This design was run with modified .lib files in place of the original ASAP7 PDK's. Gate delays, capacitances and power were changed (see the excerpt below), so these are not the results of the original ASAP7. The PDK's .lef, .gds and wire RC files are unchanged.

**src/rtl/instr_fetch_unit.sv**
```systemverilog
`default_nettype none
// ============================================================================
// Module   : instr_fetch_unit
// Brief    : KGP-RISC instruction fetch stage. Owns PC/NPC/IR, runs a
//            req/ack handshake to a variable-latency instruction memory,
//            stalls the controller, detects the halt word and aborts on a
//            memory timeout.
// Revision : 1.0 - initial release
// ============================================================================
module instr_fetch_unit #(
  parameter logic [31:0] RESET_PC  = 32'h0000_0000,
  parameter logic [31:0] HALT_WORD = 32'hFFFF_FFFF,
  parameter int unsigned TIMEOUT   = 15
) (
  input  logic        clk,
  input  logic        reset,
  input  logic        readim,
  input  logic        ldir,
  input  logic        ldnpc,
  input  logic        ldpc,
  input  logic        branch,
  input  logic [31:0] branch_target,
  output logic        imem_req,
  output logic [31:0] imem_addr,
  input  logic        imem_ack,
  input  logic [31:0] imem_rdata,
  output logic [31:0] irout,
  output logic [31:0] npc,
  output logic [31:0] pc,
  output logic        fetch_busy,
  output logic        halted,
  output logic        fetch_err
);

  // Timeout counter is 8 bits wide, enough for TIMEOUT up to 255.
  localparam logic [7:0] TIMEOUT_CNT = 8'(TIMEOUT);

  typedef enum logic [1:0] {
    IDLE = 2'd0,
    REQ  = 2'd1,
    HOLD = 2'd2,
    HALT = 2'd3
  } state_t;

  state_t      state;
  state_t      state_next;

  // Internal registers
  logic        armed;
  logic        buf_valid;
  logic        ldir_pend;
  logic [31:0] fetch_buf;
  logic [7:0]  wait_cnt;

  // Next-state values
  logic [31:0] pc_next;
  logic [31:0] npc_next;
  logic [31:0] ir_next;
  logic        req_next;
  logic [31:0] addr_next;
  logic        halted_next;
  logic        err_next;
  logic        armed_next;
  logic        buf_valid_next;
  logic        ldir_pend_next;
  logic [31:0] fetch_buf_next;
  logic [7:0]  wait_cnt_next;

  // IR load request: either an earlier ldir that is still pending or one
  // arriving at this very edge.
  logic        want_ir;
  logic        load_en;
  logic [31:0] load_word;

  assign want_ir = ldir_pend | ldir;

  // Stall only while an IR load is waiting on a fetch that is in flight or
  // about to be issued; built from registers so imem_ack never reaches it.
  assign fetch_busy = ldir_pend & ~buf_valid &
                      ((state == REQ) | ((state == IDLE) & armed));

  // State register.
  always_ff @(posedge clk or negedge reset) begin
    if (!reset) begin
      state <= IDLE;
    end else begin
      state <= state_next;
    end
  end

  // Next-state and register-update logic for the whole fetch stage.
  always_comb begin
    state_next     = state;
    pc_next        = pc;
    npc_next       = npc;
    ir_next        = irout;
    req_next       = imem_req;
    addr_next      = imem_addr;
    halted_next    = halted;
    err_next       = fetch_err;
    armed_next     = armed;
    buf_valid_next = buf_valid;
    ldir_pend_next = ldir_pend;
    fetch_buf_next = fetch_buf;
    wait_cnt_next  = wait_cnt;
    load_en        = 1'b0;
    load_word      = fetch_buf;

    if (state != HALT) begin
      if (ldir) begin
        ldir_pend_next = 1'b1;
      end
      if (ldnpc) begin
        npc_next = pc + 32'd4;
      end
    end

    if ((state != HALT) && ldpc) begin
      // A PC update flushes anything in flight or buffered and cancels a
      // same-edge IR load; a coincident ack is simply dropped.
      pc_next        = branch ? branch_target : npc;
      armed_next     = 1'b1;
      buf_valid_next = 1'b0;
      ldir_pend_next = 1'b0;
      req_next       = 1'b0;
      state_next     = IDLE;
    end else begin
      case (state)
        IDLE: begin
          // Exactly one fetch per PC update: readim is level-held, so the
          // armed flag gates it.
          if (readim && armed) begin
            req_next      = 1'b1;
            addr_next     = pc;
            armed_next    = 1'b0;
            wait_cnt_next = 8'd0;
            state_next    = REQ;
          end
        end
        REQ: begin
          if (imem_ack) begin
            req_next = 1'b0;
            if (want_ir) begin
              load_en   = 1'b1;
              load_word = imem_rdata;
            end else begin
              fetch_buf_next = imem_rdata;
              buf_valid_next = 1'b1;
              state_next     = HOLD;
            end
          end else if (wait_cnt == TIMEOUT_CNT) begin
            req_next    = 1'b0;
            err_next    = 1'b1;
            halted_next = 1'b1;
            ir_next     = HALT_WORD;
            state_next  = HALT;
          end else begin
            wait_cnt_next = wait_cnt + 8'd1;
          end
        end
        HOLD: begin
          if (want_ir) begin
            load_en   = 1'b1;
            load_word = fetch_buf;
          end
        end
        default: begin
          // HALT: frozen until reset.
        end
      endcase
    end

    if (load_en) begin
      ir_next        = load_word;
      ldir_pend_next = 1'b0;
      buf_valid_next = 1'b0;
      if (load_word == HALT_WORD) begin
        halted_next = 1'b1;
        state_next  = HALT;
      end else begin
        state_next  = IDLE;
      end
    end
  end

  // Datapath and flag registers; reset drops imem_req immediately.
  always_ff @(posedge clk or negedge reset) begin
    if (!reset) begin
      pc        <= RESET_PC;
      npc       <= 32'd0;
      irout     <= 32'd0;
      imem_req  <= 1'b0;
      imem_addr <= RESET_PC;
      halted    <= 1'b0;
      fetch_err <= 1'b0;
      armed     <= 1'b1;
      buf_valid <= 1'b0;
      ldir_pend <= 1'b0;
      fetch_buf <= 32'd0;
      wait_cnt  <= 8'd0;
    end else begin
      pc        <= pc_next;
      npc       <= npc_next;
      irout     <= ir_next;
      imem_req  <= req_next;
      imem_addr <= addr_next;
      halted    <= halted_next;
      fetch_err <= err_next;
      armed     <= armed_next;
      buf_valid <= buf_valid_next;
      ldir_pend <= ldir_pend_next;
      fetch_buf <= fetch_buf_next;
      wait_cnt  <= wait_cnt_next;
    end
  end

endmodule
`default_nettype wire

```
**config.mk**
```make
export PLATFORM = asap7
export DESIGN_NAME = instr_fetch_unit
export DESIGN_NICKNAME = d
export VERILOG_FILES = /design/src/rtl/instr_fetch_unit.sv
export SDC_FILE = /design/constraint.sdc
export NUM_CORES = 1
export LEC_CHECK = 0
export BC_NLDM_LIB_FILES = /design/modified/asap7sc7p5t_AO_RVT_FF_nldm_211120.lib /design/modified/asap7sc7p5t_INVBUF_RVT_FF_nldm_220122.lib /design/modified/asap7sc7p5t_OA_RVT_FF_nldm_211120.lib /design/modified/asap7sc7p5t_SIMPLE_RVT_FF_nldm_211120.lib /design/modified/asap7sc7p5t_SEQ_RVT_FF_nldm_220123.lib
export BUFFER_PORTS_ARGS = -buffer_cell BUFx2_ASAP7_75t_R
export CAP_MARGIN = 40
export CORE_ASPECT_RATIO = 1.4
export CORE_UTILIZATION = 60
export CORNER = BC
export CTS_CLUSTER_SIZE = 10
export DETAILED_ROUTE_END_ITERATION = 12
export GPL_ROUTABILITY_DRIVEN = 0
export HOLD_SLACK_MARGIN = 15.0
export PLACE_DENSITY = 0.87
export SYNTH_ARGS = -nofsm -noshare
export SYNTH_HDL_FRONTEND = slang
export SYNTH_SLANG_ARGS = --single-unit
```
**constraint.sdc**
```tcl
# times in ps, capacitances in fF
create_clock -name clk -period 886 [get_ports clk]
set_input_delay 44.3 -clock clk [delete_from_list [all_inputs] [get_ports clk]]
set_output_delay 44.3 -clock clk [all_outputs]
set_load 1 [all_outputs]
```
**asap7_excerpts/config.mk**
```make
# Some lines of asap7/config.mk
# The design's config.mk overrides what is set with ?=.
export DONT_USE_CELLS          = *x1p*_ASAP7* *xp*_ASAP7*
export DONT_USE_CELLS          += SDF* ICG*
export PLACE_DENSITY ?= 0.60
export MIN_ROUTING_LAYER       ?= M2
export MIN_CLK_ROUTING_LAYER   ?= M4
export MAX_ROUTING_LAYER       ?= M7
```
**asap7_excerpts/tech.lef**
```lef
# Some lines of asap7/lef/asap7_tech_1x_201209.lef
LAYER M1
  TYPE ROUTING ;
  DIRECTION VERTICAL ;
  PITCH 0.036 ;
  WIDTH 0.018 ;
END M1
LAYER M2
  TYPE ROUTING ;
  DIRECTION HORIZONTAL ;
  WIDTH 0.018 ;
  PITCH 0.045 0.036 ;
END M2
LAYER M3
  TYPE ROUTING ;
  DIRECTION VERTICAL ;
  PITCH 0.036 ;
  WIDTH 0.018 ;
END M3
LAYER M4
  TYPE ROUTING ;
  DIRECTION HORIZONTAL ;
  PITCH 0.048 ;
  WIDTH 0.024 ;
END M4
LAYER M5
  TYPE ROUTING ;
  DIRECTION VERTICAL ;
  PITCH 0.048 ;
  WIDTH 0.024 ;
END M5
LAYER M6
  TYPE ROUTING ;
  DIRECTION HORIZONTAL ;
  PITCH 0.064 ;
  WIDTH 0.032 ;
END M6
LAYER M7
  TYPE ROUTING ;
  DIRECTION VERTICAL ;
  PITCH 0.064 ;
  WIDTH 0.032 ;
  TYPE ROUTING ;
  DIRECTION VERTICAL ;
END M7
# Some lines of asap7/lef/asap7sc7p5t_28_R_1x_220121a.lef
SITE asap7sc7p5t
  CLASS CORE ;
  SIZE 0.054 BY 0.270 ;
END asap7sc7p5t
```
**asap7_excerpts/setRC.tcl**
```tcl
# Some lines of asap7/setRC.tcl
# Resistance in kohm and capacitance in fF, per um of wire. Final timing uses extracted values instead.
set_layer_rc -layer M2 -resistance 4.62311E-02 -capacitance 1.84542E-01
set_layer_rc -layer M3 -resistance 3.63251E-02 -capacitance 1.53955E-01
set_layer_rc -layer M4 -resistance 2.03083E-02 -capacitance 1.89434E-01
set_layer_rc -layer M5 -resistance 1.93005E-02 -capacitance 1.71593E-01
set_layer_rc -layer M6 -resistance 1.18619E-02 -capacitance 1.76146E-01
set_layer_rc -layer M7 -resistance 1.25311E-02 -capacitance 1.47030E-01
set_wire_rc -signal -resistance 3.23151E-02 -capacitance 1.73323E-01
set_wire_rc -clock -resistance 5.13971E-02 -capacitance 1.44549E-01
```
**asap7_excerpts/modified/cells.lib**
```liberty
/* modified .lib: these are not the original PDK's values */
/* Excerpt of the modified library that the flow read. Cells: for some kinds of gate, the type with
   the most total area after synthesis of the first run. Some cells of the worst setup path after
   synthesis of the first run are included. Delay tables are given for some arcs of that path, cut
   to the rows and columns near its slews and loads. Further tables are examples, with their first
   few index points only. Units and nominal conditions, the same in each file, are given once.
   Everything else is left out. */
/* /design/modified/asap7sc7p5t_AO_RVT_FF_nldm_211120.lib (modified) */
library (asap7sc7p5t_AO_RVT_FF_nldm_211120) {
  delay_model : table_lookup;
  capacitive_load_unit (1,ff);
  leakage_power_unit : "1pW";
  time_unit : "1ps";
  voltage_unit : "1V";
  nom_voltage : 0.77;
  lu_table_template (delay_template_7x7_x1) {
    variable_1 : input_net_transition;
    variable_2 : total_output_net_capacitance;
  }
  power_lut_template (power_template_7x7_x1) {
    variable_1 : input_transition_time;
    variable_2 : total_output_net_capacitance;
  }
  cell (AO21x1_ASAP7_75t_R) {
    area : 0.08748;
    leakage_power () {
      value : 222.261;
    }
    pin (Y) {
      direction : output;
      function : "(A1 * A2) + (B)";
      internal_power () {
        related_pin : "B";
        when : "(!A1 * !A2)";
        rise_power (power_template_7x7_x1) {
          index_1 ("5, 10");
          index_2 ("0.72, 1.44, 2.88");
          values ( \
            "0.137019, 0.143465, 0.149056", \
            "0.13044, 0.135744, 0.14153" \
          );
        }
      }
    }
    pin (A1) {
      direction : input;
      capacitance : 0.700609;
      rise_capacitance : 0.700609;
      fall_capacitance : 0.691105;
    }
    pin (A2) {
      direction : input;
      capacitance : 0.716615;
      rise_capacitance : 0.716615;
      fall_capacitance : 0.716421;
    }
    pin (B) {
      direction : input;
      capacitance : 0.716943;
      rise_capacitance : 0.708304;
      fall_capacitance : 0.716943;
    }
  }
  cell (AO21x2_ASAP7_75t_R) {
    area : 0.10206;
    pin (Y) {
      direction : output;
      function : "(A1 * A2) + (B)";
      timing () {
        related_pin : "A2";
        timing_sense : positive_unate;
        timing_type : combinational;
        cell_rise (delay_template_7x7_x1) {
          index_1 ("5, 10, 20");
          index_2 ("1.44, 2.88");
          values ( \
            "20.1941, 23.5892", \
            "22.2114, 25.553", \
            "25.6984, 29.0755" \
          );
        }
      }
    }
    pin (A1) {
      direction : input;
      capacitance : 0.700188;
      rise_capacitance : 0.700188;
      fall_capacitance : 0.692585;
    }
    pin (A2) {
      direction : input;
      capacitance : 0.718181;
      rise_capacitance : 0.718095;
      fall_capacitance : 0.718181;
    }
    pin (B) {
      direction : input;
      capacitance : 0.718466;
      rise_capacitance : 0.710336;
      fall_capacitance : 0.718466;
    }
  }
}
/* /design/modified/asap7sc7p5t_INVBUF_RVT_FF_nldm_220122.lib (modified) */
library (asap7sc7p5t_INVBUF_RVT_FF_nldm_211120) {
  lu_table_template (delay_template_7x7_x1) {
    variable_1 : input_net_transition;
    variable_2 : total_output_net_capacitance;
  }
  cell (BUFx2_ASAP7_75t_R) {
    area : 0.0729;
    leakage_power () {
      value : 148.733;
    }
    pin (Y) {
      direction : output;
      function : "A";
      timing () {
        related_pin : "A";
        timing_sense : positive_unate;
        timing_type : combinational;
        cell_rise (delay_template_7x7_x1) {
          index_1 ("5, 10, 20");
          index_2 ("1.44, 2.88");
          values ( \
            "22.9711, 27.111", \
            "25.7312, 29.8606", \
            "30.6228, 34.7264" \
          );
        }
      }
    }
    pin (A) {
      direction : input;
      capacitance : 0.611665;
      rise_capacitance : 0.611665;
      fall_capacitance : 0.611308;
    }
  }
  cell (INVx1_ASAP7_75t_R) {
    area : 0.04374;
    leakage_power () {
      value : 52.5121;
    }
    pin (Y) {
      direction : output;
      function : "!A";
      timing () {
        related_pin : "A";
        timing_sense : negative_unate;
        timing_type : combinational;
        cell_rise (delay_template_7x7_x1) {
          index_1 ("5, 10, 20");
          index_2 ("0.72, 1.44");
          values ( \
            "7.87653, 10.8715", \
            "10.118, 13.4218", \
            "13.2901, 17.6785" \
          );
        }
      }
    }
    pin (A) {
      direction : input;
      capacitance : 0.786273;
      rise_capacitance : 0.78623;
      fall_capacitance : 0.786273;
    }
  }
}
/* /design/modified/asap7sc7p5t_OA_RVT_FF_nldm_211120.lib (modified) */
library (asap7sc7p5t_OA_RVT_FF_nldm_211120) {
  lu_table_template (delay_template_7x7_x1) {
    variable_1 : input_net_transition;
    variable_2 : total_output_net_capacitance;
  }
  cell (OA21x2_ASAP7_75t_R) {
    area : 0.10206;
    leakage_power () {
      value : 159.831;
    }
    pin (Y) {
      direction : output;
      function : "(A1 * B) + (A2 * B)";
      timing () {
        related_pin : "A1";
        timing_sense : positive_unate;
        timing_type : combinational;
        cell_rise (delay_template_7x7_x1) {
          index_1 ("5, 10");
          index_2 ("1.44, 2.88, 5.76");
          values ( \
            "21.3031, 24.75, 30.654", \
            "23.2937, 26.7413, 32.6408" \
          );
        }
      }
    }
    pin (A1) {
      direction : input;
      capacitance : 0.655458;
      rise_capacitance : 0.646727;
      fall_capacitance : 0.655458;
    }
    pin (A2) {
      direction : input;
      capacitance : 0.687399;
      rise_capacitance : 0.687399;
      fall_capacitance : 0.687326;
    }
    pin (B) {
      direction : input;
      capacitance : 0.6745;
      rise_capacitance : 0.6745;
      fall_capacitance : 0.667007;
    }
  }
}
/* /design/modified/asap7sc7p5t_SIMPLE_RVT_FF_nldm_211120.lib (modified) */
library (asap7sc7p5t_SIMPLE_RVT_FF_nldm_250407) {
  lu_table_template (delay_template_7x7) {
    variable_1 : input_net_transition;
    variable_2 : total_output_net_capacitance;
  }
  power_lut_template (power_template_7x7) {
    variable_1 : input_transition_time;
    variable_2 : total_output_net_capacitance;
  }
  cell (AND4x1_ASAP7_75t_R) {
    area : 0.10206;
    cell_leakage_power : 79.1037;
    leakage_power () {
      value : 79.1037;
    }
    pin (Y) {
      direction : output;
      function : "(A * B * C * D)";
      timing () {
        related_pin : "A";
        timing_sense : positive_unate;
        timing_type : combinational;
        cell_rise (delay_template_7x7) {
          index_1 ("5, 10, 20");
          index_2 ("0.72, 1.44, 2.88");
          values ( \
            "35.4038, 40.7705, 49.7792", \
            "37.5569, 42.9212, 51.9074", \
            "42.3766, 47.7164, 56.6755" \
          );
        }
      }
    }
    pin (A) {
      direction : input;
      capacitance : 0.664166;
      rise_capacitance : 0.662952;
      fall_capacitance : 0.664166;
    }
    pin (B) {
      direction : input;
      capacitance : 0.619998;
      rise_capacitance : 0.619998;
      fall_capacitance : 0.609349;
    }
    pin (C) {
      direction : input;
      capacitance : 0.618232;
      rise_capacitance : 0.618232;
      fall_capacitance : 0.606638;
    }
    pin (D) {
      direction : input;
      capacitance : 0.636357;
      rise_capacitance : 0.636357;
      fall_capacitance : 0.624026;
    }
  }
  cell (NAND2x1_ASAP7_75t_R) {
    area : 0.08748;
    cell_leakage_power : 185.478;
    leakage_power () {
      value : 185.478;
    }
    pin (Y) {
      direction : output;
      function : "(!A) + (!B)";
      timing () {
        related_pin : "A";
        timing_sense : negative_unate;
        timing_type : combinational;
        cell_rise (delay_template_7x7) {
          index_1 ("5, 10");
          index_2 ("0.72, 1.44");
          values ( \
            "11.3998, 14.3431", \
            "13.8092, 16.7701" \
          );
        }
      }
    }
    pin (A) {
      direction : input;
      capacitance : 1.55373;
      rise_capacitance : 1.55373;
      fall_capacitance : 1.50525;
    }
    pin (B) {
      direction : input;
      capacitance : 1.55599;
      rise_capacitance : 1.55367;
      fall_capacitance : 1.55599;
    }
  }
  cell (NOR2x1_ASAP7_75t_R) {
    area : 0.08748;
    cell_leakage_power : 93.122;
    leakage_power () {
      value : 93.122;
    }
    pin (Y) {
      direction : output;
      function : "(!A * !B)";
      timing () {
        related_pin : "A";
        timing_sense : negative_unate;
        timing_type : combinational;
        cell_rise (delay_template_7x7) {
          index_1 ("5, 10, 20");
          index_2 ("0.72, 1.44");
          values ( \
            "12.9051, 16.4981", \
            "15.2232, 18.9308", \
            "18.2095, 22.6301" \
          );
        }
      }
      internal_power () {
        related_pin : "B";
        rise_power (power_template_7x7) {
          index_1 ("5, 10");
          index_2 ("0.72, 1.44, 2.88");
          values ( \
            "0.582777, 0.596245, 0.607077", \
            "0.567803, 0.578972, 0.593691" \
          );
        }
      }
    }
    pin (A) {
      direction : input;
      capacitance : 1.37269;
      rise_capacitance : 1.32647;
      fall_capacitance : 1.37269;
    }
    pin (B) {
      direction : input;
      capacitance : 1.39128;
      rise_capacitance : 1.39128;
      fall_capacitance : 1.38881;
    }
  }
  cell (OR3x1_ASAP7_75t_R) {
    area : 0.08748;
    cell_leakage_power : 114.307;
    leakage_power () {
      value : 114.307;
    }
    pin (Y) {
      direction : output;
      function : "(A) + (B) + (C)";
      timing () {
        related_pin : "C";
        timing_sense : positive_unate;
        timing_type : combinational;
        cell_fall (delay_template_7x7) {
          index_1 ("10, 20, 40, 80");
          index_2 ("1.44, 2.88, 5.76");
          values ( \
            "41.5255, 49.1477, 62.3695", \
            "44.5522, 52.178, 65.4113", \
            "49.2696, 57.1155, 70.5358", \
            "56.5914, 64.6684, 78.3787" \
          );
        }
      }
    }
    pin (A) {
      direction : input;
      capacitance : 0.751749;
      rise_capacitance : 0.751749;
      fall_capacitance : 0.750337;
    }
    pin (B) {
      direction : input;
      capacitance : 0.705165;
      rise_capacitance : 0.691679;
      fall_capacitance : 0.705165;
    }
    pin (C) {
      direction : input;
      capacitance : 0.743208;
      rise_capacitance : 0.728137;
      fall_capacitance : 0.743208;
    }
  }
  cell (TIEHIx1_ASAP7_75t_R) {
    area : 0.04374;
    cell_leakage_power : 1.45294;
    leakage_power () {
      value : 1.45294;
    }
    pin (H) {
      direction : output;
      function : "1";
    }
  }
  cell (XNOR2x2_ASAP7_75t_R) {
    area : 0.16038;
    cell_leakage_power : 225.373;
    leakage_power () {
      value : 225.373;
    }
    pin (Y) {
      direction : output;
      function : "(A * B) + (!A * !B)";
      timing () {
        related_pin : "B";
        timing_sense : non_unate;
        timing_type : combinational;
        cell_rise (delay_template_7x7) {
          index_1 ("10, 20, 40");
          index_2 ("1.44, 2.88");
          values ( \
            "33.4919, 36.9817", \
            "37.5487, 41.0364", \
            "43.0954, 46.5865" \
          );
        }
      }
    }
    pin (A) {
      direction : input;
      capacitance : 1.04977;
      rise_capacitance : 1.04356;
      fall_capacitance : 1.04977;
    }
    pin (B) {
      direction : input;
      capacitance : 0.98391;
      rise_capacitance : 0.98391;
      fall_capacitance : 0.89067;
    }
  }
}
/* /design/modified/asap7sc7p5t_SEQ_RVT_FF_nldm_220123.lib (modified) */
library (asap7sc7p5t_SEQ_RVT_FF_nldm_220123) {
  lu_table_template (delay_template_7x7) {
    variable_1 : input_net_transition;
    variable_2 : total_output_net_capacitance;
  }
  power_lut_template (passive_power_template_7x1) {
    variable_1 : input_transition_time;
  }
  cell (DFFASRHQNx1_ASAP7_75t_R) {
    area : 0.37908;
    leakage_power () {
      value : 257.406;
    }
    pin (QN) {
      direction : output;
      function : "IQN";
      timing () {
        related_pin : "CLK";
        timing_sense : non_unate;
        timing_type : rising_edge;
        cell_fall (delay_template_7x7) {
          index_1 ("5, 10, 20");
          index_2 ("2.88, 5.76");
          values ( \
            "86.4997, 104.321", \
            "89.3448, 107.161", \
            "94.5333, 112.35" \
          );
        }
      }
    }
    pin (CLK) {
      direction : input;
      capacitance : 0.684287;
      rise_capacitance : 0.684287;
      fall_capacitance : 0.684023;
      internal_power () {
        when : "(!D * !RESETN * !SETN * !QN)";
        rise_power (passive_power_template_7x1) {
          index_1 ("5, 10");
          values ( \
            "0.39471, 0.388999" \
          );
        }
      }
    }
    pin (D) {
      direction : input;
      capacitance : 0.847863;
      rise_capacitance : 0.847863;
      fall_capacitance : 0.843895;
    }
    pin (RESETN) {
      direction : input;
      capacitance : 1.09196;
      rise_capacitance : 1.09196;
      fall_capacitance : 1.08841;
    }
    pin (SETN) {
      direction : input;
      capacitance : 1.58367;
      rise_capacitance : 1.58047;
      fall_capacitance : 1.58367;
    }
    ff (IQN,IQNN) {
      clear : "!SETN";
      clocked_on : "CLK";
      next_state : "!D";
      preset : "!RESETN";
    }
  }
}
```
Results with the modified .lib:
; Word level (Yosys, flattened, before mapping)
; Index checks and enable logic that the tools add are counted.
[classes]
addsub = 2
n_eq_ne = 16
n_mux = 49
bitwise_logic = 9
reduce_logical = 25
[ops]
columns = operator, count
row1 = 2-to-1 mux 32 bit, 10
row2 = "adder 32 x 3 -> 32 bit, second input constant", 1
row3 = "equality test 32 bit, second input constant", 1
row4 = 2-to-1 mux 1 bit, 25
row5 = 2-to-1 mux 8 bit, 3
row6 = case mux 8 bit (2 select lines), 1
row7 = AND reduction 4 bit, 4
row8 = nonzero test 3 bit, 5
row9 = 2-to-1 mux 2 bit, 7
row10 = nonzero test 2 bit, 5
row11 = AND reduction 3 bit, 3
row12 = "adder 8 x 1 -> 8 bit, second input constant", 1
row13 = "equality test 8 x 4 -> 1 bit, second input constant", 1
row14 = "inequality test 2 bit, second input constant", 4
row15 = "inequality test 4 x 2 -> 1 bit, second input constant", 2
row16 = "inequality test 3 x 1 -> 1 bit, second input constant", 2
row17 = AND reduction 2 bit, 3
row18 = "inequality test 5 x 3 -> 1 bit, second input constant", 1
row19 = "inequality test 5 x 4 -> 1 bit, second input constant", 1
row20 = AND reduction 5 bit, 1
row21 = "inequality test 2 x 1 -> 1 bit, second input constant", 2
row22 = NOT 1 bit, 4
row23 = case mux 1 bit (2 select lines), 2
row24 = case mux 2 bit (2 select lines), 1
row25 = 7 further kinds, 11
[totals]
regBits = 176
inputBits = 72
out_inout_bits = 132
elab_cells = 114

; Depth between registers and ports, before layout
; Gate-level depths: netlist of the first run.
[logic_depth]
word_depth = 8
depth_mapped = 9
ltp_nobuf = 6

; Worst setup path before layout of the first run
; Ideal clock, no wire load.
[synth_timing]
path_kind = reg2reg
start = reg pc[3]
end = reg npc[30]
setup_time_ps = 27.7
arrival_ps = 443.2
t_required_ps = 858.3
slack_ps = 415.1
stages_incl_launch_ff = 7
path_buffers = 0
period_less_slack_ps = 470.9
path_cell_list = DFFASRHQNx1 OR4x2 OR4x2 OR4x2 OR3x1 XNOR2x2 AO21x2
[synth_via]
elab_chain_len = 1
[synth_lines]
columns = element, line
row1 = "start, declared", 29  ; output logic [31:0] pc,
row2 = "start signal, assigned", 202  ; pc <= pc_next;
row3 = adder 32 x 3 -> 32 bit, 114  ; npc_next = pc + 32'd4;
row4 = "end signal, assigned", 203  ; npc <= npc_next;
row5 = "end, declared", 28  ; output logic [31:0] npc,
; No other way between the ends.
; A chain may end at the register's enable or synchronous reset.

; Worst setup path in the final report of the first run
[layout_timing]
start = reg state[0]
end = reg irout[10]
[layout_via]
elab_chain_len = 5
word_cells_on_any_way = 14
classes_between = eq/ne (5) / mux (5) / reduce/logical (4)
[layout_lines]
columns = element, line
row1 = "start, declared", 45  ; state_t state;
row2 = "start signal, assigned", 87  ; state <= state_next;
row3 = equality test 2 bit (tied with other cells), 128  ; case (state)
row4 = case mux 1 bit (2 select lines) / logical AND 1 bit (equally long branches), "128, 118"
row5 = 2-to-1 mux 1 bit, 118  ; if ((state != HALT) && ldpc) begin
row6 = inequality test 2 bit (no line) (tied with other cells), --
row7 = AND reduction 4 bit (no line), --
row8 = "end signal, assigned", 204  ; irout <= ir_next;
row9 = "end, declared", 27  ; output logic [31:0] irout,
; Parallel ways exist; a longest one is shown, timed or not.

; Cells and area after synthesis of the first run, for the excerpt's cell types
[synth_cells_by_type]
columns = lib_cell, count, area_um2
row1 = DFFASRHQNx1, 176, 66.718
row2 = AO21x1, 126, 11.022
row3 = NOR2x1, 96, 8.398
row4 = INVx1, 143, 6.255
row5 = NAND2x1, 50, 4.374
row6 = OA21x2, 41, 4.184
row7 = BUFx2, 43, 3.135
row8 = XNOR2x2, 18, 2.887
row9 = OR3x1, 18, 1.575
row10 = AND4x1, 13, 1.327
row11 = AO21x2, 2, 0.204
row12 = TIEHIx1, 1, 0.044
row13 = other types (24), 203, 23.882
row14 = all cells, 930, 134.005

; Worst setup path after synthesis of the first run, arc by arc
; Ideal clock, no wire load.
[synth_launch]
path_kind = reg2reg
launch_clock_arrival_ps = 0.0
[synth_arcs]
columns = lib_cell, arc, edges, in_slew_ps, load_cap_fF, cell_delay_ps, out_arrival_ps
row1 = DFFASRHQNx1, CLK->QN, rise->fall, 0.0, 5.18, 97.9, 97.9
row2 = OR4x2, B->Y, fall->fall, 69.8, 3.66, 85.0, 182.9
row3 = OR4x2, B->Y, fall->fall, 34.0, 4.97, 77.2, 260.1
row4 = OR4x2, B->Y, fall->fall, 39.1, 4.11, 76.4, 336.5
row5 = OR3x1, C->Y, fall->fall, 34.7, 1.50, 48.3, 384.8
row6 = XNOR2x2, B->Y, fall->rise, 24.6, 0.72, 37.1, 421.9
row7 = AO21x2, A2->Y, rise->rise, 11.4, 0.85, 21.3, 443.2
[synth_path_end]
arrival_ps = 443.2
t_required_ps = 858.3
slack_ps = 415.1

Results with the modified .lib:
==> results of run 1 <==
## power by group through the flow
stage | clock (uW) | combinational (uW) | sequential (uW)
3_5_place_dp | 0 | 702 | 721
2_1_floorplan | 0 | 549 | 693
3_3_place_gp | 0 | 694 | 720
4_1_cts | 316 | 772 | 711
6_report | 315 | 786 | 715
5_1_grt | 325 | 815 | 722
## final timing paths
check	start	endpoint	slack, ps
setup / recovery	state[0]	irout[10]	238
hold / removal	reset	irout[18]	12
setup reg to reg	state[0]	irout[10]	238
hold reg to reg	irout[14]	irout[14]	73
max in group asynchronous	reset	armed	698
min in group clk	branch_target[31]	pc[31]	23
## synth_stat cells (all sizes together), types with 10 or more instances
master,count,area share (%)
OR4,15,1.2
NAND2,50,3.3
OA21,41,3.1
INV,144,4.7
OR3,18,1.2
XNOR2,19,2.3
BUF,58,3.5
AND4,13,0.99
DFFASRHQN,176,50
OA211,32,2.8
OAI21,11,0.96
NOR2,96,6.3
AOI21,41,3.6
AOI22,34,3.7
AND2,10,0.70
AO21,128,8.4
OR2,15,0.98
## routing by layer
layer | share of wire, % | routed length [um] | vias up | track usage (%)
M7 | 0 | 0 | - | 0
M6 | 0 | 0 | 0 | 0
M5 | 3.4 | 115 | 0 | 3.87
M4 | 15 | 505 | 130 | 4.72
M3 | 53 | 1790 | 1040 | 31.5
M2 | 28 | 959 | 6069 | 30.2
M1 | - | - | 4114 | -
## logic make-up after synthesis
kind of cell | after synthesis
AND/OR/NAND/NOR | 235
AO/OA/AOI/OAI | 297
buffers and inverters | 202
flip-flops | 176
other | 1
XOR/XNOR | 19
## metrics by stage
| step | util [%] | instances |
|---|---|---|
| finish | 82.2 | 1678 |
| global route | 82.2 | 1678 |
| CTS | 82.2 | 1678 |
| detailed placement | 71.0 | 1388 |
| global placement | 71.0 | 1388 |
| floorplan | - | 1105 |
## flip-flops by register name (all words and copies together) (netlist names)
register,count
fetch_buf,32
imem_addr,32
armed,1
wait_cnt,8
fetch_err,1
ldir_pend,1
npc,32
imem_req,1
halted,1
irout,32
state,2
pc,32
buf_valid,1
## worst register-to-register path, delay by kind of cell, from the launching register on
kind	cells	stage delay, ps
AOI/OAI and AO/OA	2	53
and+or+nand+nor	3	291
DFF	1	140
buffers and inverters	2	138
## final cells by class
| cell class | instances | area (um2) | share of cell area [%] |
|---|---|---|---|
| Multi-Input combinational cell | 551 | 56.6 | 31.2 |
| Timing Repair Buffer | 471 | 34.8 | 19.2 |
| Tie cell | 176 | 7.70 | 4.24 |
| Clock buffer | 24 | 4.86 | 2.67 |
| Sequential cell | 176 | 66.7 | 36.8 |
| Tap cell | 130 | 3.79 | 2.09 |
| Clock inverter | 6 | 0.787 | 0.434 |
| Inverter | 144 | 6.31 | 3.48 |
==> summary.txt, run 1 <==
Critical path
  – CP bufs+invs: 2
  – CP Launch Type: flip-flop
  – Slowest stage cell on the critical path: DFFASRHQNx1
  – Arrival time worst endpoint: about 750 ps
  – Max stage delay on crit path: between 100 and 150 ps
  – Kind of critical path: flip-flop to flip-flop
  – CP Capture Type: flip-flop
  – Largest fanout on the critical path: 37
  – Worst-case reg-to-reg path depth: 7
  – Worst Path Required: ~1000 ps
  – CP delay by family, top: simple AND/OR/NAND/NOR gates
  – Crit path cell chain: INVx2 > AND4x1 > NAND2x2 > BUFx6f > NOR2x1 > AO21x1 > AOI22x1
  – Levels on crit path: 7

Outcome
  – Status: finished, final reports clean

Logic synthesis
  – Warnings, synthesis: 1
  – Syn Area/Cell: ~0.14 um2
  – Post-synthesis instance area: 134 um2
  – Sequential area share after synthesis: between 40% and 50%
  – Simple-gate share of the synthesized area: 16.0%
  – Share of synthesized registers carrying an async set or reset: between 90% and 100%
  – Adder-Cell Fraction of Synth Area: 0%
  – Synth Flop Type: DFFASRHQNx1
  – XOR/XNOR Fraction of Synth Area: roughly 2.3%
  – Unique cell type count in the Yosys netlist: 36
  – Yosys reg bits: 176
  – Main combinational cell family by area after synthesis: compound AO/OA/AOI/OAI gates
  – Post-synthesis instance total: 930
  – Post-synthesis compound-gate area fraction: between 20% and 30%

Global routing
  – Gr ovfl total: 0
  – First-pass GRT wire length: 5350 um
  – Largest net degree at the start of global routing: 73
  – Total GRT Usage: 14.4%
  – Number of global-route vias before repair: about 11000

Clocking
  – CTS buffer count: 17
  – Post-CTS Setup Bufs: 0
  – CTS Hold Bufs: 260
  – Worst-path clk slew: around 30 ps
  – H-tree Lvls: 4
  – Clock sinks: roughly 180
  – Clk Tree Root Cell: BUFx4
  – Clock Latency Late Sink: roughly 130 ps
  – CTS tree: done
  – Clock tree buffer depth: 2

STA
  – Max-slew headroom: a little under a fifth
  – Min Tclk post-route: about 650 ps
  – Setup Skew: 8.33 ps
  – Period utilization: between 70% and 80%
  – Slew Viols, Final: 0
  – Slew @ Worst Pin: roughly 260 ps
  – F_max: ~1500 MHz
  – Hold slack: ~12 ps
  – Setup TNS Final: 0 ps
  – Final-report setup violation count: 0
  – RSZ-0062 raised after global routing: no
  – Final setup margin: 238 ps
  – Final hold violations: 0

Route
  – Iter 0 DRT Violations: roughly 320
  – DRC viols: 0
  – Via count: roughly 11000
  – Drt first pass iters: 4
  – WL final: around 3400 um
  – Routed Antenna Nets: 0
  – Via density: between 6 and 7
  – WL per Instance: between 2 and 2.5 um

Min path
  – Hold WC Path Type: input port to async pin

Finish
  – Ant diodes: 0
  – Fin nets: ~1600
  – Area grow syn2layout: 35.4%
  – # fillers: ~820
  – Post-route cell area: between 150 and 200 um2
  – Most common cell after layout, fill and taps aside: BUFx2
  – Most frequent cells in the layout: BUFx2, DFFASRHQNx1, TIEHIx1
  – Fraction of layout cells with a size suffix above 1: about two fifths

Power and ir drop
  – Sequential power share: 39.4%
  – Combinational power share: 43.3%
  – Net Switching: between 600 and 700 uW
  – Leakage: between 0.15 and 0.2 uW
  – Power Dens Cells: 10000 nW/um2
  – Worst-case vdd ir drop: 2860 uV
  – Clk pwr share: 17.4%
  – Internal: about 1200 uW
  – Sw Ratio: a little over a third
  – Total power: approximately 1800 uW

Die
  – Die ar.: about 290 um2
  – Core area: 221 um2
  – Site Rows: 65
  – IO Count: roughly 200
  – Starting Density: roughly three fifths
  – Die X: around 15 um
  – Die H: just under 20 um

Placement
  – Dpl ws: roughly 260 ps
  – Port buffer count: 203
  – DP HPWL: 2060 um
  – Area after DPL: around 160 um2

Flow run
  – Max-cap viol count: 0
Note: power is estimated with default switching activity, not from simulation.
==> inputs of run 2 (changes only) <==
Settings changed: CORE_UTILIZATION 60 to 57, PLACE_DENSITY 0.87 to 0.83.
Clock period 886 ps to 670 ps, I/O delays scaled along.
Results with the modified .lib:
==> run 2 against run 1 <==
Total power grew 33%. Wire length rose by 2.1%. Die area is 4.6% higher. Sequential share of layout area is 0.70 points lower. Via count rose by 1.2%. Utilization decreased by 1.8 points. Clock skew rose by 1.6 ps. Sequential power increased by 32%. Sequential cell count did not move. Clock power increased by 33%. Maximum frequency grew 13%. Critical endpoint is now fetch_buf[7]. Largest cell class unchanged.
==> summary.txt, run 2 (synthesis gave the netlist of run 1 again) <==
Placement
  – DP HPWL: 2040 um (-0.76%)
  – Placed cell count: 1395 (+0.50%)
  – Dpl ws: 131 ps (-133 ps)
  – Port buffer count: 203 (unchanged)
  – Area after DPL: 158 um2 (+0.50%)

Clocking
  – CTS tree: done
  – CTS buffer count: 17 (unchanged)
  – Clk Tree Root Cell: BUFx4
  – Worst-path clk slew: 29 ps (about the same)
  – CTS Hold Bufs: 282 (+8.5%)
  – H-tree Lvls: 4 (unchanged)
  – Post-CTS Setup Bufs: 0 (unchanged)
  – Clock tree buffer depth: 2 (unchanged)
  – Clock Latency Late Sink: 128 ps (+2 ps)
  – Clock sinks: 176 (unchanged)

STA
  – Hold slack: 18.7 ps (+6.39 ps)
  – Max-slew headroom: 13.3% (-5.5 points)
  – Setup TNS Final: 0 ps (unchanged)
  – RSZ-0062 raised after global routing: no
  – Period utilization: 85.8% (+13 points)
  – Slew Viols, Final: 0 (unchanged)
  – Slew @ Worst Pin: 277 ps (+17.7 ps)
  – Setup Skew: 9.96 ps (+1.63 ps)
  – Final setup margin: 95.0 ps (-143 ps)
  – Final hold violations: 0 (unchanged)
  – F_max: 1740 MHz (+13%)
  – Min Tclk post-route: 575 ps (-72.8 ps)
  – Final-report setup violation count: 0 (unchanged)

Power and ir drop
  – Combinational power share: 43.7% (+0.4 points)
  – Net Switching: 864 uW (+36%)
  – Sequential power share: 39.0% (-0.4 points)
  – Leakage: 0.158 uW (+2.6%)
  – Internal: 1550 uW (+32%)
  – Power Dens Cells: 13100 nW/um2 (+31%)
  – Worst-case vdd ir drop: 3740 uV (+31%)
  – Clk pwr share: 17.4% (about the same)
  – Sw Ratio: 35.8% (+0.76 points)

Critical path
  – Slowest stage cell on the critical path: DFFASRHQNx1
  – CP delay by family, top: simple AND/OR/NAND/NOR gates
  – Max stage delay on crit path: 147 ps (+7 ps)
  – Arrival time worst endpoint: 696 ps (-51 ps)
  – Largest fanout on the critical path: 64 (+73%)
  – Crit path cell chain: AND4x1 > AND2x4 > NOR2x1 > AO21x1 > BUFx2
  – CP Capture Type: flip-flop
  – CP Launch Type: flip-flop
  – Worst Path Required: 790 ps (-194 ps)
  – Kind of critical path: flip-flop to flip-flop
  – CP bufs+invs: 1 (-1)

Global routing
  – Gr busiest metal: M3
  – First-pass GRT wire length: 5390 um (+0.80%)
  – Number of global-route vias before repair: 10800 (+0.52%)
  – M3 Use GR: 30.4% (-1.1 points)
  – M2 Resource Use GR: 28.5% (-1.7 points)
  – Largest net degree at the start of global routing: 70 (-4.1%)
  – M4 usage: 4.06% (-0.66 points)
  – Total GRT Usage: 13.7% (-0.69 points)
  – Gr ovfl total: 0 (unchanged)

Finish
  – Ant diodes: 0 (unchanged)
  – Most frequent cells in the layout: BUFx2, DFFASRHQNx1, TIEHIx1
  – Final cell count without fillers: 1713 (+2.1%)
  – Area grow syn2layout: 38.1%
  – Post-route cell area: 185 um2 (+1.9%)
  – Most common cell after layout, fill and taps aside: BUFx2
  – Fraction of layout cells with a size suffix above 1: 41.8% (+1.2 points)
  – Fin nets: 1640 (+1.9%)

Route
  – Routed Antenna Nets: 0 (unchanged)
  – WL M2: 1030 um (+7.0%)
  – M3 wire length: 1860 um (+4.3%)
  – Iter 0 DRT Violations: 283 (-10%)
  – WL final: 3440 um (+2.1%)
  – Via count: 11500 (+1.2%)
  – Routed wl M4: 427 um (-15%)
  – Via density: 6.71 (-0.89%)
  – WL per Instance: 2.01 um (about the same)
  – Drt first pass iters: 4 (unchanged)
  – DRC viols: 0 (unchanged)

Die
  – Die X: 15.0 um (+2.2%)
  – Die H: 20.1 um (+2.3%)
  – Site Rows: 66 (+1.5%)
  – Starting Density: 58.3% (-2.4 points)
  – Core area: 230 um2 (+4.2%)
  – IO Count: 204 (unchanged)
  – Die ar.: 301 um2 (+4.6%)

Min path
  – Hold WC Path Type: input port to flip-flop

Outcome
  – Status: finished, final reports clean

Flow run
  – Max-cap viol count: 0 (unchanged)
==> run 2: changes by cell type in the layout (fill, tap and decap cells not counted), sizes merged <==
cell     before  now
INV         149  152
CKINVDC       1    4
BUF         495  522
==> run 2: per-layer routing <==
metal  up-vias  share of wire (%)
M7           -                  0
M6           0                  0
M5           0                3.5
M4         141                 12
M3         983                 54
M2        6185                 30
M1        4178                  -
==> run 2: layout make-up <==
type | instances | area, um2
repair buffers | 502 | 37.7
fillers | 946 | 45.0
inverters | 144 | 6.31
clock inverters | 12 | 2.11
well taps | 132 | 3.85
flip-flops and latches | 176 | 66.7
clock buffers | 20 | 4.10
multi-input cells | 551 | 56.6
tie cells | 176 | 7.70
==> run 2: final timing paths <==
check,cells past startpoint,startpoint,slack [ps],to
max in group asynchronous,6,reset,509,armed
min reg2reg,1,irout[15],73,irout[15]
max reg2reg,5,state[1],95,fetch_buf[7]
max,5,state[1],95,fetch_buf[7]
min,6,ldir,19,ldir_pend
min in group asynchronous,6,reset,26,irout[10]
==> run 2: through the flow <==
step	total power, uW	utilization, %
floorplan	1640	-
global placement	1870	68.5
detailed placement	1880	68.5
CTS	2390	80.2
global route	2480	80.4
finish	2420	80.4
==> run 2: worst register-to-register path: cells and delay by family, from the launching register on <==
| kind | cells | stage delay, ps |
|---|---|---|
| buf+inv | 1 | 30 |
| flops | 1 | 147 |
| simple gates | 3 | 359 |
| compound gates | 1 | 35 |
==> run 2: power by group through the flow <==
| stage | combinational (uW) | clock (uW) | sequential [uW] |
|---|---|---|---|
| floorplan | 726 | 0 | 917 |
| global placement | 923 | 0 | 947 |
| detailed placement | 933 | 0 | 949 |
| CTS | 1040 | 420 | 935 |
| global route | 1090 | 434 | 951 |
| finish | 1060 | 420 | 942 |
==> inputs of run 3 (changes only) <==
Settings changed: CELL_PAD_IN_SITES_DETAIL_PLACEMENT set to 0, CELL_PAD_IN_SITES_GLOBAL_PLACEMENT set to 2, CORE_UTILIZATION 57 to 37, PLACE_DENSITY 0.83 to unset, PLACE_DENSITY_LB_ADDON set to 0.1.
Results with the modified .lib:
==> run 3 against run 2 <==
Critical path depth increased by 1. Total power increased by 2.8%. Utilization decreased by 29 points. Sequential power decreased by 0.7%. Setup slack improved by 8.9 ps. Critical path type unchanged.
==> summary.txt, run 3 (synthesis gave the netlist of run 1 again) <==
Critical path
  – Kind of critical path: flip-flop to flip-flop
  – Max stage delay on crit path: 142 ps (-4 ps)
  – Worst Path Required: 780 ps (-10 ps)
  – CP Launch Type: flip-flop
  – Largest fanout on the critical path: 40 (-38%)
  – Slowest stage cell on the critical path: DFFASRHQNx1
  – CP Capture Type: flip-flop
  – Crit path cell chain: AND4x1 > AND2x4 > BUFx6f > NOR2x1 > AO21x1 > BUFx2
  – Arrival time worst endpoint: 677 ps (-19 ps)

Finish
  – Fraction of layout cells with a size suffix above 1: 40.7% (-1.1 points)
  – Ant diodes: 0 (unchanged)
  – Most frequent cells in the layout: BUFx2, DFFASRHQNx1, TIEHIx1
  – Post-route cell area: 185 um2 (+0.25%)
  – Fin nets: 1609 (-1.9%)
  – Most common cell after layout, fill and taps aside: BUFx2
  – # fillers: 2064 (+120%)
  – Area grow syn2layout: 38.4%

Clocking
  – Clock tree buffer depth: 2 (unchanged)
  – CTS tree: done
  – CTS buffer count: 17 (unchanged)
  – H-tree Lvls: 4 (unchanged)
  – Worst-path clk slew: 25 ps (-4 ps)
  – Clock Latency Late Sink: 121 ps (-8 ps)
  – Clock sinks: 176 (unchanged)
  – Clk Tree Root Cell: BUFx8

STA
  – Final hold violations: 0 (unchanged)
  – Setup TNS Final: 0 ps (unchanged)
  – Slew @ Worst Pin: 253 ps (-24.6 ps)
  – Min Tclk post-route: 566 ps (-8.92 ps)
  – Max-slew headroom: 21.0% (+7.7 points)
  – Setup Skew: 9.90 ps (-0.0596 ps)
  – F_max: 1770 MHz (+1.6%)
  – RSZ-0062 raised after global routing: no
  – Slew Viols, Final: 0 (unchanged)
  – Final-report setup violation count: 0 (unchanged)
  – Period utilization: 84.5% (-1.3 points)

Die
  – Core area: 359 um2 (+56%)
  – Die X: 18.1 um (+21%)
  – Starting Density: 37.3% (-21 points)
  – Die ar.: 443 um2 (+47%)
  – IO Count: 204 (unchanged)
  – Die H: 24.5 um (+22%)
  – Site Rows: 83 (+26%)

Route
  – Drt first pass iters: 3 (-1)
  – WL M2: 1260 um (+23%)
  – M3 wire length: 1800 um (-3.2%)
  – WL per Instance: 1.99 um (-0.81%)
  – Routed wl M4: 268 um (-37%)
  – Routed Antenna Nets: 0 (unchanged)
  – Via density: 6.30 (-6.1%)
  – WL final: 3410 um (-0.64%)
  – Iter 0 DRT Violations: 229 (-19%)
  – Via count: 10800 (-5.9%)
  – DRC viols: 0 (unchanged)

Power and ir drop
  – Power Dens Cells: 13400 nW/um2 (+2.6%)
  – Leakage: 0.158 uW (+0.35%)
  – Worst-case vdd ir drop: 5050 uV (+35%)

Global routing
  – First-pass GRT wire length: 5360 um (-0.63%)
  – Number of global-route vias before repair: 10400 (-3.3%)
  – Gr ovfl total: 0 (unchanged)
  – Total GRT Usage: 9.43% (-4.3 points)
  – Largest net degree at the start of global routing: 67 (-4.3%)

Placement
  – DP HPWL: 2300 um (+13%)
  – Port buffer count: 203 (unchanged)
  – Area after DPL: 159 um2 (+0.77%)

Flow run
  – Max-cap viol count: 0 (unchanged)

Min path
  – Hold WC Path Type: input port to async pin

Outcome
  – Status: finished, final reports clean
[run 3: changes by cell type in the layout (fill, tap and decap cells not counted), moves of 2 or more]
cell / previous run / this run
BUFx2: 485 / 452
BUFx10: 16 / 0
BUFx16f: 3 / 17
BUFx3: 8 / 11
CKINVDCx6p67: 0 / 3
INVx6: 3 / 0
CKINVDCx5p33: 3 / 1
INVx3: 1 / 3
[run 3: path summary, 6_finish.rpt]
kind	from	cells after the start	slack, ps	end
max	state[1]	6	104	fetch_buf[25]
min	reset	5	13	irout[1]
max reg2reg	state[1]	6	104	fetch_buf[25]
min reg2reg	irout[31]	1	72	irout[31]
max in group asynchronous	reset	5	551	armed
min in group clk	readim	6	19	state[1]
[run 3: cell type report]
cell class	instances	area (um2)	share of cell area, %
flip-flops and latches	176	66.7	36.0
multi-input cells	551	56.6	30.5
repair buffers	471	35.1	18.9
tie cells	176	7.70	4.15
inverters	144	6.33	3.41
clock buffers	19	5.77	3.11
well taps	166	4.84	2.61
clock inverters	13	2.42	1.30
[run 3: stage by stage]
step / setup slack [ps] / hold WS [ps] / instances / util, % / power [uW]
2_1_floorplan: 199 / -14.2 / 1105 / - / 1640
3_3_place_gp: 144 / 52.2 / 1432 / 44.2 / 1890
3_5_place_dp: 141 / 51.6 / 1432 / 44.2 / 1890
4_1_cts: 109 / 15.9 / 1716 / 51.6 / 2500
5_1_grt: 88.4 / 19.8 / 1716 / 51.6 / 2570
6_report: 104 / 12.5 / 1716 / 51.6 / 2490
[run 3: routing by layer]
metal  track usage, %  vias up  part of all wire (%)
M1                  -     4115                     -
M2               19.9     6115                    37
M3               20.6      480                    53
M4               3.05       96                   7.9
M5               2.31        0                   2.5
M6                  0        0                     0
M7                  0        -                     0
[run 3: where the power goes]
part           internal (uW)  switching, uW
logic                    572            448
registers                753            182
clock network            297            232
[run 3: worst max-delay path: cells and delay by family (launching register included)]
| kind | cells | cell delay, ps |
|---|---|---|
| simple gates | 3 | 266 |
| buf+inv | 2 | 93 |
| flops | 1 | 142 |
| compound gates | 1 | 27 |
[run 3: timing repair]
action                                  4_1_cts  5_1_grt
setup buffers                                 0        0
endpoints found under the setup margin        0        0
hold buffers                                252        0
hold endpoints to repair                    172        0
